$ cat src/rtl/tcpc_reset_pkg.sv
// Shared types and constants for the Type-C reset controller.
// Latency: n/a (definitions only).
// Backpressure: n/a.
package tcpc_reset_pkg;

    typedef enum logic [2:0] {
        ST_IDLE,
        ST_SEND,
        ST_WAIT_ACK,
        ST_DONE,
        ST_FAIL
    } state_t;

    // TCPCI TRANSMIT type codes for reset signalling
    localparam logic [2:0] TX_HARD_RESET  = 3'b101;
    localparam logic [2:0] TX_CABLE_RESET = 3'b110;

    // ALERT register bit positions
    localparam int ALERT_RX_HARD_RESET = 3;
    localparam int ALERT_TX_FAILED     = 4;
    localparam int ALERT_TX_DISCARDED  = 5;
    localparam int ALERT_TX_SUCCESS    = 6;

    // Packs the TRANSMIT register byte: {2'b00, attempt, 1'b0, code}
    function automatic logic [7:0] tx_byte(input logic [1:0] attempt, input logic [2:0] code);
        return {2'b00, attempt, 1'b0, code};
    endfunction

endpackage

$ cat src/rtl/tcpc_reset_port.sv
// One port: reset-request FSM with ack timeout and retries, plus ALERT/RX_DETECT/RX_BYTE_COUNT.
// Latency: TRANSMIT valid the cycle after the request edge; ALERT updates one edge after DONE/FAIL.
// Backpressure: none; requests while busy are dropped and flagged as TxDiscarded.
module tcpc_reset_port
    import tcpc_reset_pkg::*;
#(
    parameter int RETRY_MAX      = 2,
    parameter int TIMEOUT_CYCLES = 16
) (
    input  logic        CLK,
    input  logic        reset,
    input  logic        hard_req,
    input  logic        cable_req,
    input  logic        phy_ack,
    input  logic        rx_hard_reset,
    input  logic [15:0] alert_clr,
    input  logic        rxdet_we,
    input  logic [7:0]  rxdet_wdata,
    input  logic        rxbc_we,
    input  logic [7:0]  rxbc_wdata,
    output logic [7:0]  transmit,
    output logic [15:0] alert,
    output logic [7:0]  rxdet,
    output logic [7:0]  rxbc,
    output logic        stop_pulse,
    output logic        busy
);

    localparam int TW = $clog2(TIMEOUT_CYCLES);

    state_t        state;
    state_t        state_nxt;
    logic [TW-1:0] timer;
    logic [1:0]    attempt;
    logic [2:0]    code;
    logic          req;
    logic          clr_rx;
    logic [15:0]   alert_set;

    assign req = hard_req | cable_req;

    // State register
    always_ff @(posedge CLK or negedge reset) begin
        if (!reset) begin
            state <= ST_IDLE;
        end else begin
            state <= state_nxt;
        end
    end

    // Next-state logic; a received Hard Reset overrides everything
    always_comb begin
        state_nxt = state;
        case (state)
            ST_IDLE:     if (req) state_nxt = ST_SEND;
            ST_SEND:     state_nxt = ST_WAIT_ACK;
            ST_WAIT_ACK: begin
                if (phy_ack) begin
                    state_nxt = ST_DONE;
                end else if (timer == '0) begin
                    state_nxt = (attempt == 2'(RETRY_MAX)) ? ST_FAIL : ST_SEND;
                end
            end
            ST_DONE:     state_nxt = ST_IDLE;
            ST_FAIL:     state_nxt = ST_IDLE;
            default:     state_nxt = ST_IDLE;
        endcase
        if (rx_hard_reset) state_nxt = ST_IDLE;
    end

    // Outputs and register side effects decoded from the current state
    always_comb begin
        busy       = (state != ST_IDLE);
        transmit   = ((state == ST_SEND) || (state == ST_WAIT_ACK)) ? tx_byte(attempt, code) : 8'h00;
        stop_pulse = (state == ST_FAIL) && !rx_hard_reset;
        clr_rx     = rx_hard_reset || ((state == ST_IDLE) && req);
        alert_set  = '0;
        if (rx_hard_reset) begin
            alert_set[ALERT_RX_HARD_RESET] = 1'b1;
            if (state != ST_IDLE) alert_set[ALERT_TX_DISCARDED] = 1'b1;
        end
        // dropped request: port busy, line reset in progress, or cable losing to hard
        if (req && ((state != ST_IDLE) || rx_hard_reset)) alert_set[ALERT_TX_DISCARDED] = 1'b1;
        if (hard_req && cable_req) alert_set[ALERT_TX_DISCARDED] = 1'b1;
        if ((state == ST_DONE) && !rx_hard_reset) alert_set[ALERT_TX_SUCCESS] = 1'b1;
        if ((state == ST_FAIL) && !rx_hard_reset) alert_set[ALERT_TX_FAILED] = 1'b1;
    end

    // Datapath: code/attempt latch, ack timer, host-visible registers
    always_ff @(posedge CLK or negedge reset) begin
        if (!reset) begin
            timer   <= '0;
            attempt <= '0;
            code    <= '0;
            alert   <= '0;
            rxdet   <= '0;
            rxbc    <= '0;
        end else begin
            // sets win over write-1-to-clear on the same bit
            alert <= (alert & ~alert_clr) | alert_set;
            if (clr_rx)        rxdet <= '0;
            else if (rxdet_we) rxdet <= rxdet_wdata;
            if (clr_rx)        rxbc  <= '0;
            else if (rxbc_we)  rxbc  <= rxbc_wdata;
            case (state)
                ST_IDLE: begin
                    if (req) begin
                        code    <= hard_req ? TX_HARD_RESET : TX_CABLE_RESET;
                        attempt <= '0;
                    end
                end
                ST_SEND: timer <= TW'(TIMEOUT_CYCLES - 1);
                ST_WAIT_ACK: begin
                    if (!phy_ack) begin
                        if (timer != '0)                     timer   <= timer - 1'b1;
                        else if (attempt != 2'(RETRY_MAX))   attempt <= attempt + 1'b1;
                    end
                end
                default: ;
            endcase
        end
    end

endmodule

$ cat src/rtl/tcpc_reset_ctrl.sv
// Multi-port Type-C reset controller: one independent reset FSM per port.
// Latency: per port, TRANSMIT valid the cycle after the request edge.
// Backpressure: none; each port drops requests while busy and flags them in ALERT.
module tcpc_reset_ctrl #(
    parameter int NUM_PORTS      = 2,
    parameter int RETRY_MAX      = 2,
    parameter int TIMEOUT_CYCLES = 16
) (
    input  logic                    CLK,
    input  logic                    reset,
    input  logic [NUM_PORTS-1:0]    hardReset,
    input  logic [NUM_PORTS-1:0]    cableReset,
    input  logic [NUM_PORTS-1:0]    phy_ack,
    input  logic [NUM_PORTS-1:0]    rx_hard_reset,
    input  logic [16*NUM_PORTS-1:0] alert_clr,
    input  logic [NUM_PORTS-1:0]    rxdet_we,
    input  logic [8*NUM_PORTS-1:0]  rxdet_wdata,
    input  logic [NUM_PORTS-1:0]    rxbc_we,
    input  logic [8*NUM_PORTS-1:0]  rxbc_wdata,
    output logic [8*NUM_PORTS-1:0]  TRANSMIT,
    output logic [16*NUM_PORTS-1:0] ALERT,
    output logic [8*NUM_PORTS-1:0]  RECEIVE_DETECT,
    output logic [8*NUM_PORTS-1:0]  RECEIVE_BYTE_COUNT,
    output logic [NUM_PORTS-1:0]    PHY_Stop_Attempting_Reset,
    output logic [NUM_PORTS-1:0]    busy
);

    // One port instance per slice of the packed vectors
    for (genvar p = 0; p < NUM_PORTS; p++) begin : g_port
        tcpc_reset_port #(
            .RETRY_MAX      (RETRY_MAX),
            .TIMEOUT_CYCLES (TIMEOUT_CYCLES)
        ) u_port (
            .CLK           (CLK),
            .reset         (reset),
            .hard_req      (hardReset[p]),
            .cable_req     (cableReset[p]),
            .phy_ack       (phy_ack[p]),
            .rx_hard_reset (rx_hard_reset[p]),
            .alert_clr     (alert_clr[16*p +: 16]),
            .rxdet_we      (rxdet_we[p]),
            .rxdet_wdata   (rxdet_wdata[8*p +: 8]),
            .rxbc_we       (rxbc_we[p]),
            .rxbc_wdata    (rxbc_wdata[8*p +: 8]),
            .transmit      (TRANSMIT[8*p +: 8]),
            .alert         (ALERT[16*p +: 16]),
            .rxdet         (RECEIVE_DETECT[8*p +: 8]),
            .rxbc          (RECEIVE_BYTE_COUNT[8*p +: 8]),
            .stop_pulse    (PHY_Stop_Attempting_Reset[p]),
            .busy          (busy[p])
        );
    end

endmodule
$ cat config.mk
export PLATFORM = ihp-sg13g2
export DESIGN_NAME = tcpc_reset_ctrl
export DESIGN_NICKNAME = d
export VERILOG_FILES = /design/src/rtl/tcpc_reset_pkg.sv /design/src/rtl/tcpc_reset_port.sv /design/src/rtl/tcpc_reset_ctrl.sv
export SDC_FILE = /design/constraint.sdc
export NUM_CORES = 1
export LEC_CHECK = 0
export BUFFER_PORTS_ARGS = -buffer_cell sg13g2_buf_2
export CAP_MARGIN = 25
export CELL_PAD_IN_SITES_DETAIL_PLACEMENT = 0
export CELL_PAD_IN_SITES_GLOBAL_PLACEMENT = 1
export CORE_MARGIN = 24
export CORE_UTILIZATION = 35
export CTS_CLUSTER_DIAMETER = 150
export DETAILED_ROUTE_END_ITERATION = 8
export GPL_TIMING_DRIVEN = 0
export HOLD_SLACK_MARGIN = 0.06
export PLACE_DENSITY_LB_ADDON = 0.1
export SYNTH_ARGS = -nofsm -noshare
export SYNTH_HDL_FRONTEND = slang
export SYNTH_SLANG_ARGS = --single-unit
$ cat constraint.sdc
create_clock -name CLK -period 0.86 [get_ports CLK]
set_input_delay 0.043 -clock CLK [delete_from_list [all_inputs] [get_ports CLK]]
set_output_delay 0.043 -clock CLK [all_outputs]
set_load 0.005 [all_outputs]
=== Word-level counts from Yosys, hierarchy flattened ===
Cells that the tools add are included.

* Register bits after elaboration: 88
* Bits of input ports: 78
* Output and inout bits: 84
* Logic and storage cells: 148

* Add/subtract/negate cells: 4
* Equal/unequal tests: 26
* Muxes and demuxes: 54
* Bitwise operators: 8
* Reductions and logical operators: 42

{| class="wikitable"
|+ Operators with widths
! kind !! number
|-
| $mux W8 || 8
|-
| $and A16 B16 Y16 || 2
|-
| $not A16 Y16 || 2
|-
| $or A16 B7 Y16 || 2
|-
| $mux W3 || 10
|-
| $mux W2 || 10
|-
| $ne A2 B2 Y1 const B || 10
|-
| $pmux W3 S3 || 2
|-
| $mux W4 || 4
|-
| $pmux W4 S2 || 2
|-
| $reduce_bool A2 Y1 || 8
|-
| $mux W1 || 14
|-
| $eq A3 B2 Y1 const B || 4
|-
| $mux W6 || 2
|-
| $logic_and A1 B1 Y1 || 10
|-
| $reduce_and A5 Y1 || 2
|-
| $logic_not A4 Y1 || 2
|-
| $ne A4 B3 Y1 const B || 2
|-
| $pmux W2 S2 || 2
|-
| $reduce_and A2 Y1 || 4
|-
| $reduce_bool A4 Y1 || 2
|-
| $sub A4 B1 Y4 const B || 2
|-
| $eq A3 B1 Y1 const B || 2
|-
| $eq A3 B3 Y1 const B || 2
|-
| other kinds (10) || 24
|}

=== Depth between registers and ports, before layout ===
Gate-level depths: netlist (run 1).

* Word-level depth: 6
* Depth in mapped cells: 6
* Depth with buffers taken out: 4

=== Modules after synthesis ===
Synthesis (run 1) repeated with hierarchy kept, for this count alone.

* Cells, all modules: 381
* Area, all modules: 7039.6 µm²

{| class="wikitable"
|+ By module, submodules not included
! module !! instances !! cells an instance !! area each (µm²) !! seq. area each (µm²)
|-
| tcpc_reset_port (g_port[1].u_port) || 1 || 188 || 3538.0 || 2155.5
|-
| tcpc_reset_port (g_port[0].u_port) || 1 || 193 || 3501.6 || 2155.5
|}

=== Least setup slack after synthesis (run 1) ===
OpenSTA, ideal clock, no wires.

* Kind: reg-to-reg
* From: reg g_port[0].u_port.timer[0]
* To: reg g_port[0].u_port.attempt[0]
* Library setup time: 127 ps
* Arrival time: 770 ps
* Data required time: 733 ps
* Path slack: -37 ps
* Cell stages (with the launch flop): 5
* Buffers on the path: 0
* Clock period less this slack: 897 ps
* Cell sequence: dfrbpq_1 or4_1 nand2b_2 or3_1 a22oi_1

* Word-level cells in the longest chain between the ends: 3

{| class="wikitable"
|+ Ends and longest elaborated chain
! item !! line !! RTL
|-
| from (decl) || tcpc_reset_port.sv:33 || <nowiki>logic [TW-1:0] timer;</nowiki>
|-
| from (signal assigned) || tcpc_reset_port.sv:112 || <nowiki>ST_SEND: timer <= TW'(TIMEOUT_CYCLES - 1);</nowiki>
|-
| from (signal assigned) || tcpc_reset_port.sv:115 || <nowiki>if (timer != '0) timer <= timer - 1'b1;</nowiki>
|-
| $reduce_bool A4 Y1 || tcpc_reset_port.sv:115 ||
|-
| $ne A2 B2 Y1 (no line) || -- ||
|-
| $reduce_and A5 Y1 (no line) || -- ||
|-
| to (signal assigned) || tcpc_reset_port.sv:116 || <nowiki>else if (attempt != 2'(RETRY_MAX)) attempt <= attempt + 1'b1;</nowiki>
|-
| to (decl) || tcpc_reset_port.sv:34 || <nowiki>logic [1:0] attempt;</nowiki>
|}

No other way between the ends.
A chain may end at the register's enable or synchronous reset.

=== Worst setup path after layout (run 1) ===
* From: reg g_port[1].u_port.state[1]
* To: reg g_port[1].u_port.state[1]

* Word-level cells in the longest chain between the ends: 3
* Elaborated cells between the ends (all ways): 8
* Those cells by class: eq/ne: 4; mux: 2; reduce/logical: 2

{| class="wikitable"
|+ Ends and longest elaborated chain
! item !! line !! RTL
|-
| from (decl) || tcpc_reset_port.sv:31 || <nowiki>state_t state;</nowiki>
|-
| from (signal assigned) || tcpc_reset_port.sv:47 || <nowiki>state <= state_nxt;</nowiki>
|-
| $eq A3 B2 Y1 (tied with other cells) || tcpc_reset_port.sv:54 || <nowiki>case (state)</nowiki>
|-
| $pmux W3 S3 (tied with other cells) || tcpc_reset_port.sv:54 ||
|-
| $mux W3 or $reduce_and A2 Y1 (tied branches) || -- ||
|}

Several ways; a longest one is shown, not always the timed one.

==> run summary, run 1 <==
GR Overflow Total: 0
wirelength, routed: 20.1 mm
Reg clk slew, reported paths: 0.03 ns
gpl congestion: 0.580
Slew Limit Fails: 0
Syn Area/Cell: 18.3 um2
initial antenna violation count: 0
kind of cell adding the most delay to the critical path: buffers and inverters
fraction of the yosys area taken by sequential cells: 61.5%
post-place setup slack: -0.406 ns
Pwr Total: 11.7 mW
Final HPWL DP: 14.0 mm
Antenna Cells: 0
Max VDD drop: 0.00919 V
number of global-route vias before repair: 4018
TritonCTS clock tree: done
crit path launch type: flop
Yosys warnings: 1
post-route setup slack: -0.226 ns
WL/cell: 27.1 um
routed vias: 3805
skew final: 0.00409 ns
Max FO, Critical Path: 4
die width: 190 um
crit path DAT: 1.25 ns
gr usage total: 7.39%
routed vias/inst: 5.14
Area contributors post-synth: dfrbpq_1 61%, nor2b_1 7.5%, a21oi_1 5.6%
period utilization: 126%
Fmax: 921 MHz
Root Driver: buf_8
die footprint: 0.0359 mm2
global-route wire length before repair: 29.5 mm
DRT iter0 DRCs: 169
Tightest Pin Transition: 0.238 ns
most frequent cells after synthesis: 88 x dfrbpq_1, 58 x nor2b_1, 45 x nor2_1
Mapped Area: 0.00701 mm2
Fin. Hold Viols: 0
clk sinks: 88
Core Rows: 36
drt drc: 0
Crit-path slowest cell: dfrbpq_2
effective utilization at floorplan: 36.5%
endpoints failing setup: 57
pwr/cell area: 980 mW/mm2
Core Area: 0.0192 mm2
#FFs+latches synth: 88
NumNets Final: 805
Hold WS: 0.0902 ns
Crit path required time: 1.03 ns
num tapcells: 0
cells after synthesis: 384
crit path capture type: flop
Worst-Skew Late Latency: 0.29 ns
worst hold path type: input port to flop
Yosys top cell area share: 61.5%
top-count cell post-synth: dfrbpq_1
post-layout util: 62.1%
failing checks: max-fanout violations, negative setup slack
clk buf depth: 2
crit path kind: flop to flop
Num CTS Buffers: 17
depth of the CTS H-tree: 4
Max Cap Viol: 0
num ports: 162
Main synth FF type: dfrbpq_1
ANT nets after route: 0
Detailed Routing Iterations Pass 1: 4
crit-path max cell delay: 0.20 ns
area delta synth->final: 70.2%
Static Leak: 566 nW
ratio of cells with drive above 1 in the final layout: 40.5%
Worst Path Buf+Inv: 7
largest net degree at the start of global routing: 17
outcome: complete, but fails checks
RSZ-0062 raised after global routing: true
Die Y: 190 um
Distinct cells, synth: 32
Yosys top cell by area: dfrbpq_1
CP cell instances: buf_8 > nand2b_1 > buf_1 > buf_2 > buf_1 > buf_1 > buf_2 > buf_2 > a21o_1 > a21oi_2
Slew headroom: 90.5%
PortBufs: 155
max-fanout violation count: 1
Tmin final: 1.09 ns
-- metal layers --
layer | part of all wire [%] | global-route usage, % | wire (um) | vias up
Metal5 | 0.020 | 0 | 4 | -
Metal4 | 1.0 | 0.0987 | 210 | 2
Metal3 | 44 | 11.6 | 8780 | 46
Metal2 | 55 | 18.6 | 11100 | 1717
Metal1 | - | - | - | 2040
-- sequential cells by signal, indices dropped and copies added, names as in the netlist --
register	count
g_port.u_port.alert	32
g_port.u_port.attempt	4
g_port.u_port.code	6
g_port.u_port.rxbc	16
g_port.u_port.rxdet	16
g_port.u_port.state	6
g_port.u_port.timer	8
-- kinds of logic (layout without fill, tap and decap cells) --
kind of cell	Yosys count	after routing	synth area share, %
other	1	6	0.104
AO/OA/AOI/OAI	70	70	9.60
XOR/XNOR	1	1	0.207
buffers and inverters	37	388	3.75
multiplexers	3	3	0.776
AND/OR/NAND/NOR	184	184	24.1
flip-flops	88	88	61.5
-- power by group --
part,switching [mW],internal [mW]
logic,0.632,0.900
clock network,1.33,2.90
registers,0.138,5.80
total,2.10,9.60
-- worst paths after layout --
check	endpoint	from	depth (start not counted)	slack, ns
worst max-delay path	g_port[1].u_port.state[1]	g_port[1].u_port.state[1]	10	-0.23
worst min-delay path	g_port[0].u_port.state[2]	rx_hard_reset[0]	3	0.09
worst max register to register	g_port[1].u_port.state[1]	g_port[1].u_port.state[1]	10	-0.23
min in group asynchronous	g_port[1].u_port.rxdet[7]	reset	2	0.14
max in group asynchronous	g_port[1].u_port.code[0]	reset	4	0.12
worst min register to register	g_port[0].u_port.alert[10]	g_port[0].u_port.alert[10]	1	0.27
-- stage by stage --
stage	instance area, um2	TNS, ns	std cells
2_1_floorplan	7050	-0.0250	389
3_3_place_gp	8460	-49.91	544
3_5_place_dp	8620	-14.89	567
4_1_cts	11500	-4.38	730
5_1_grt	11900	-9.19	740
6_report	11900	-5.02	740
-- tightest hold or removal path, delay by kind of cell --
family,cells,cell delay (ns)
buffers and inverters,2,0.22
AND/OR/NAND/NOR,1,0.08
-- area by class of cell --
type                            count  area (um2)
Fill cell                         964        7270
Sequential cell                    88        4330
Timing Repair Buffer              322        3710
Multi-Input combinational cell    258        2730
Clock buffer                       24         800
Buffer                             15         158
Inverter                           19         111
Clock inverter                      8        43.5
Tie cell                            6        43.5
-- placed cells by master, fill, tap and decap left out, types with 18 or more instances in the layout --
cell type / instances
buf_2: 174
dlygate4sd3_1: 78
dfrbpq_1: 76
buf_1: 71
nor2b_1: 56
nor2_2: 36
a21oi_1: 36
inv_1: 23
nand2b_1: 19
buf_16: 19
buf_8: 18
-- timing repair --
action,4_1_cts,5_1_grt
setup buffers,69,25
gates resized for setup,59,86
endpoints found under the setup margin,63,72
hold buffers,78,0
pin swaps,34,61
gates cloned,0,0
endpoints found under the hold margin,74,0
Power figures use the tool's default switching activity.
==> inputs of run 2 (changes only) <==
--- a/config.mk
+++ b/config.mk
@@ -10,7 +10,7 @@
 export CELL_PAD_IN_SITES_DETAIL_PLACEMENT = 0
 export CELL_PAD_IN_SITES_GLOBAL_PLACEMENT = 1
 export CORE_MARGIN = 24
-export CORE_UTILIZATION = 35
+export CORE_UTILIZATION = 39
 export CTS_CLUSTER_DIAMETER = 150
 export DETAILED_ROUTE_END_ITERATION = 8
 export GPL_TIMING_DRIVEN = 0
==> constraint.sdc (replaced) <==
create_clock -name CLK -period 1.08 [get_ports CLK]
set_input_delay 0.054 -clock CLK [delete_from_list [all_inputs] [get_ports CLK]]
set_output_delay 0.054 -clock CLK [all_outputs]
set_load 0.005 [all_outputs]
==> run summary, run 2 (synthesis gave the netlist of run 1 again) <==
pwr/cell area: 700 mW/mm2 (-29%)
Slew Limit Fails: 0 (unchanged)
placed inst area: 0.00863 mm2 (about the same)
Num CTS Buffers: 17 (unchanged)
Die Y: 182 um (-3.9%)
Detailed Routing Iterations Pass 1: 4 (unchanged)
Crit-path slowest cell: dfrbpq_2
kind of cell adding the most delay to the critical path: buffers and inverters
number of global-route vias before repair: 4036 (+0.45%)
num tapcells: 0 (unchanged)
clk sinks: 88 (unchanged)
routed vias: 3739 (-1.7%)
GR Overflow Total: 0 (unchanged)
Reg clk slew, reported paths: 0.04 ns (about the same)
Static Leak: 477 nW (-16%)
placed cell count: 568 (+0.18%)
Final Cell Area: 0.0110 mm2 (-7.8%)
area of the multi-input gates: 0.00250 mm2 (-8.6%)
period utilization: 106% (-20 points)
num ports: 162 (unchanged)
largest net degree at the start of global routing: 17 (unchanged)
largest registers: g_port.u_port.alert (32), g_port.u_port.rxbc (16), g_port.u_port.rxdet (16)
Final Instance Count excl. Fillers: 717 (-3.1%)
Core Rows: 34 (-5.6%)
commonest non-fill, non-tap cells in the layout: 159 x buf_2, 99 x dlygate4sd3_1, 83 x dfrbpq_1, 58 x nor2b_1, 58 x buf_1
routed vias/inst: 5.21 (+1.4%)
Slew headroom: 90.4% (-0.14 points)
post-place setup slack: -0.158 ns (+0.247 ns)
max-fanout violation count: 1 (unchanged)
ratio of cells with drive above 1 in the final layout: 29.3% (-11 points)
die footprint: 0.0332 mm2 (-7.7%)
Max Cap Viol: 0 (unchanged)
Metal2 WL: 10.5 mm (-5.0%)
Tightest Pin Transition: 0.242 ns (+0.00350 ns)
Max VDD drop: 0.00446 V (-51%)
PortBufs: 155 (unchanged)
area delta synth->final: 57.0%
crit-path max cell delay: 0.20 ns (about the same)
filler cell count: 875 (-9.2%)
Worst path depth: 11 (+1)
leading cell type in the layout, fill and taps excluded: buf_2
crit path DAT: 1.36 ns (+0.11 ns)
Fmax: 872 MHz (-5.3%)
Core Area: 0.0172 mm2 (-10%)
ANT nets after route: 0 (unchanged)
WL Metal3: 7.93 mm (-9.7%)
CP cell instances: buf_2 > nand2b_1 > buf_1 > buf_1 > buf_1 > buf_1 > buf_1 > buf_1 > buf_1 > a21o_1 > a21oi_1
Worst-Skew Late Latency: 0.33 ns (+0.04 ns)
Max FO, Critical Path: 2 (-2)
setup TNS: -0.0783 ns (+4.94 ns)
effective utilization at floorplan: 40.7% (+4.2 points)
gr usage total: 7.52% (+0.13 points)
global-route wire length before repair: 27.9 mm (-5.6%)
max reg flops: 32 (unchanged)
Register Area: 0.00432 mm2 (-0.29%)
Crit path top cell by count: buf_1
WL/cell: 26.1 um (-3.8%)
crit path kind: flop to flop
Fin. Hold Viols: 0 (unchanged)
RSZ-0062 raised after global routing: true
TritonCTS clock tree: done
initial antenna violation count: 0 (unchanged)
endpoints failing setup: 2 (-96%)
worst hold path type: input port to asynchronous set/reset pin
Root Driver: buf_4
crit path capture type: flop
DRT iter0 DRCs: 154 (-8.9%)
Final HPWL DP: 13.5 mm (-3.7%)
post-route setup slack: -0.0667 ns (+0.160 ns)
worst r2r path cells: 11 (+1)
NumNets Final: 789 (-2.0%)
Worst Path Buf+Inv: 8 (+1)
Crit path required time: 1.29 ns (+0.26 ns)
outcome: complete, but fails checks
DR WL Metal4: 257 um (+22%)
Tmin final: 1.15 ns (+0.0604 ns)
Antenna Cells: 0 (unchanged)
drt drc: 0 (unchanged)
die width: 182 um (-3.9%)
Top reg by flops: g_port.u_port.alert
depth of the CTS H-tree: 4 (unchanged)
skew final: 0.00286 ns (-0.00123 ns)
crit path launch type: flop
gpl congestion: 0.570 (-1.7%)
failing checks: max-fanout violations, negative setup slack
wirelength, routed: 18.7 mm (-6.8%)
clk buf depth: 2 (unchanged)
## run 2: per-stage QoR
step	total power, mW	util [%]	hold slack [ns]
2_1_floorplan	5.06	-	0.107
3_3_place_gp	5.40	49.1	0.166
3_5_place_dp	5.43	50.1	0.167
4_1_cts	7.73	63.1	0.0689
5_1_grt	7.98	63.9	0.0776
6_report	7.70	63.9	0.0724
## run 2: layout make-up
| type | instances | area share (%) |
|---|---|---|
| Inverter | 19 | 1.01 |
| Buffer | 16 | 1.37 |
| Timing Repair Buffer | 305 | 31.3 |
| Multi-Input combinational cell | 258 | 22.7 |
| Tie cell | 6 | 0.396 |
| Clock buffer | 17 | 3.56 |
| Sequential cell | 88 | 39.3 |
| Clock inverter | 8 | 0.396 |
## run 2: routing by layer
metal   share of wire [%]  up-vias  GRT usage (%)
Metal1                  -     1998              -
Metal2                 56     1700           19.4
Metal3                 42       41           11.5
Metal4                1.4        0              0
Metal5                  0        -              0
## run 2: worst paths after layout
kind | from | to | slack [ns]
worst max-delay path | g_port[1].u_port.state[1] | g_port[1].u_port.state[1] | -0.07
max in group asynchronous | reset | g_port[1].u_port.rxbc[7] | 0.10
min in group CLK | alert_clr[2] | g_port[0].u_port.alert[2] | 0.19
worst min-delay path | reset | g_port[1].u_port.rxdet[5] | 0.07
worst max register to register | g_port[1].u_port.state[1] | g_port[1].u_port.state[1] | -0.07
worst min register to register | g_port[0].u_port.alert[8] | g_port[0].u_port.alert[8] | 0.27
## run 2: worst reg2reg max path, stage delays in order, from the launching register on
cell and delay [ns]:
dfrbpq_2 0.20, buf_2 0.08, nand2b_1 0.08, buf_1 0.09, buf_1 0.07, buf_1 0.07, buf_1 0.07, buf_1 0.06
buf_1 0.06, buf_1 0.06, a21o_1 0.10, a21oi_1 0.07
## run 2: what timing repair did
action | CTS | global route
hold buffers | 99 | 0
setup buffers | 13 | 17
hold endpoints to repair | 82 | 0
pin swaps | 9 | 14
setup endpoints to repair | 30 | 37
gates resized for setup | 17 | 16
## run 2: where the power goes
group | total (mW) | switching, mW | internal [mW]
Clock | 1.98 | 0.844 | 1.14
Sequential | 4.71 | 0.110 | 4.59
Combinational | 1.01 | 0.419 | 0.593
==> inputs of run 3 (changes only) <==
--- a/config.mk
+++ b/config.mk
@@ -5,12 +5,13 @@
 export SDC_FILE = /design/constraint.sdc
 export NUM_CORES = 1
 export LEC_CHECK = 0
+export ABC_AREA = 1
 export BUFFER_PORTS_ARGS = -buffer_cell sg13g2_buf_2
 export CAP_MARGIN = 25
 export CELL_PAD_IN_SITES_DETAIL_PLACEMENT = 0
 export CELL_PAD_IN_SITES_GLOBAL_PLACEMENT = 1
 export CORE_MARGIN = 24
-export CORE_UTILIZATION = 39
+export CORE_UTILIZATION = 38
 export CTS_CLUSTER_DIAMETER = 150
 export DETAILED_ROUTE_END_ITERATION = 8
 export GPL_TIMING_DRIVEN = 0
==> run summary, run 3 <==
outcome: complete, but fails checks
failing checks: max-fanout violations
GR Overflow Total: 0 (unchanged)
largest registers: g_port.u_port.alert (32), g_port.u_port.rxbc (16), g_port.u_port.rxdet (16)
Fin. Hold Viols: 0 (unchanged)
Crit path required time: 1.28 ns (about the same)
num ports: 162 (unchanged)
initial antenna violation count: 0 (unchanged)
Top reg by flops: g_port.u_port.alert
pwr/cell area: 781 mW/mm2 (+12%)
Slew Limit Fails: 0 (unchanged)
Distinct cells, synth: 25 (-22%)
Max FO, Critical Path: 5 (+3)
endpoints failing setup: 0 (-2)
num tapcells: 0 (unchanged)
clk buf depth: 2 (unchanged)
Worst Path Buf+Inv: 4 (-4)
PortBufs: 153 (-1.3%)
post-place setup slack: -0.202 ns (-0.0431 ns)
Critical Path Source: rx_hard_reset[1]
Pwr Total: 8.53 mW (+11%)
wirelength, routed: 18.6 mm (-0.77%)
gr usage total: 7.45% (-0.071 points)
number of global-route vias before repair: 4133 (+2.4%)
fraction of the yosys area taken by sequential cells: 61.7% (+0.21 points)
max-fanout violation count: 1 (unchanged)
most frequent cells after synthesis: 88 x dfrbpq_1, 62 x nand2_1, 46 x inv_1
Crit path top cell by count: dlygate4sd3_1
Hold WS: 0.0860 ns (+0.0136 ns)
cells after synthesis: 417 (+8.6%)
WL/cell: 25.0 um (-4.4%)
Die Y: 184 um (+0.84%)
Reg clk slew, reported paths: 0.04 ns (about the same)
period utilization: 96.7% (-9.5 points)
CP cell instances: dlygate4sd3_1 > buf_2 > inv_1 > nand2_1 > dlygate4sd3_1 > nor3_1
RSZ-0062 raised after global routing: true
Root Driver: buf_4
TritonCTS clock tree: done
Core Area: 0.0179 mm2 (+4.0%)
Reg2Reg Launch Point: g_port[1].u_port.state[1]
DRT iter0 DRCs: 139 (-9.7%)
routed vias/inst: 4.99 (-4.3%)
effective utilization at floorplan: 39.0% (-1.7 points)
Core Rows: 35 (+2.9%)
Yosys top cell area share: 61.7% (+0.21 points)
Yosys warnings: 1 (unchanged)
Syn Area/Cell: 16.8 um2 (-8.2%)
crit path launch type: input port
leading cell type in the layout, fill and taps excluded: buf_2
Detailed Routing Iterations Pass 1: 4 (unchanged)
Static Leak: 521 nW (+9.3%)
Antenna Cells: 0 (unchanged)
post-route setup slack: 0.0361 ns (+0.103 ns)
area delta synth->final: 56.4%
crit-path max cell delay: 0.41 ns (+0.21 ns)
Tightest Pin Transition: 0.254 ns (+0.0123 ns)
drt drc: 0 (unchanged)
commonest non-fill, non-tap cells in the layout: 156 x buf_2, 96 x dlygate4sd3_1, 82 x dfrbpq_1, 58 x nand2_1, 55 x buf_1
Worst-Skew Late Latency: 0.33 ns (about the same)
Tmin final: 1.04 ns (-0.103 ns)
crit path capture type: flop
Mapped Area: 0.00699 mm2 (-0.34%)
Max Cap Viol: 0 (unchanged)
NumNets Final: 816 (+3.4%)
setup TNS: 0 ns (+0.0783 ns)
ratio of cells with drive above 1 in the final layout: 30.0% (+0.68 points)
max reg flops: 32 (unchanged)
routed vias: 3712 (-0.72%)
die footprint: 0.0337 mm2 (+1.7%)
kind of cell adding the most delay to the critical path: buffers and inverters
worst hold path type: input port to asynchronous set/reset pin
skew final: 0.00318 ns (+0.000318 ns)
Yosys top cell by area: dfrbpq_1
die width: 184 um (+0.84%)
gpl congestion: 0.563 (-1.2%)
global-route wire length before repair: 28.1 mm (+0.57%)
Num CTS Buffers: 17 (unchanged)
Fmax: 958 MHz (+9.8%)
Main synth FF type: dfrbpq_1
top-count cell post-synth: dfrbpq_1
crit path kind: input port to flop
Max VDD drop: 0.0161 V (+260%)
Crit-path slowest cell: dlygate4sd3_1
depth of the CTS H-tree: 4 (unchanged)
ANT nets after route: 0 (unchanged)
#FFs+latches synth: 88 (unchanged)
Area contributors post-synth: dfrbpq_1 62%, nand2_1 6.4%, nor2b_1 5.8%
Slew headroom: 89.9% (-0.49 points)
Final HPWL DP: 13.8 mm (+2.2%)
clk sinks: 88 (unchanged)
crit path DAT: 1.24 ns (-0.12 ns)
largest net degree at the start of global routing: 17 (unchanged)
[run 3: cell types whose count changed after synthesis, sizes merged, moves of 8 or more]
cell	before	now
nand2	11	67
a21oi	43	20
inv	19	49
nand3	2	29
nor4	10	2
nand2b	23	11
o21ai	13	30
and2	11	1
nor2b	58	46
[run 3: metrics by stage]
stage / instances / instance area (um2) / util [%]
floorplan: 422 / 7020 / -
global placement: 575 / 8410 / 47.0
detailed placement: 597 / 8570 / 47.9
CTS: 729 / 10700 / 59.7
global route: 744 / 10900 / 61.0
finish: 744 / 10900 / 61.0
[run 3: what timing repair did]
item	4_1_cts	5_1_grt
gates cloned	0	0
pin swaps	3	13
hold buffers	96	0
endpoints found under the setup margin	30	43
setup buffers	11	18
hold endpoints to repair	74	0
resized for setup	13	31
[run 3: worst register-to-register path: cells and delay by family (launching register included)]
family / cells / stage delay [ns]
buffers and inverters: 5 / 0.37
flip-flops: 1 / 0.21
AO/OA/AOI/OAI: 1 / 0.06
AND/OR/NAND/NOR: 4 / 0.27
[run 3: cells by family after synthesis]
family / Yosys count / synth area share [%]
AOI/OAI and AO/OA: 53 / 7.01
xor gates and xnor gates: 2 / 0.415
buffers and inverters: 65 / 5.76
DFF: 88 / 61.7
other: 1 / 0.104
and+or+nand+nor: 208 / 25.0
[run 3: layout make-up]
type | instances | area [um2]
flip-flops and latches | 88 | 4320
inverters | 49 | 299
fillers | 953 | 6980
plain buffers | 16 | 131
clock inverters | 8 | 43.5
clock buffers | 17 | 392
multi-input cells | 263 | 2340
tie cells | 6 | 43.5
repair buffers | 297 | 3360
[run 3: path summary, 6_finish.rpt]
check	endpoint	slack, ns	cells past startpoint
max reg2reg	g_port[1].u_port.rxbc[3]	0.05	10
min in group CLK	g_port[0].u_port.alert[11]	0.20	3
min reg2reg	g_port[0].u_port.alert[7]	0.27	1
max in group asynchronous	g_port[0].u_port.timer[2]	0.37	4
min	g_port[1].u_port.rxbc[7]	0.09	2
max	g_port[1].u_port.state[2]	0.04	6
[run 3: power by group]
group / internal [mW] / switching [mW] / total (mW)
Clock: 1.14 / 0.828 / 1.97
Combinational: 0.802 / 0.760 / 1.56
Sequential: 4.84 / 0.161 / 5.00
[run 3: routing by layer]
layer | vias up | routed length (um) | track usage, %
Metal1 | 2029 | - | -
Metal5 | - | 0 | 0
Metal2 | 1667 | 10600 | 19.1
Metal3 | 16 | 7770 | 11.5
Metal4 | 0 | 204 | 0
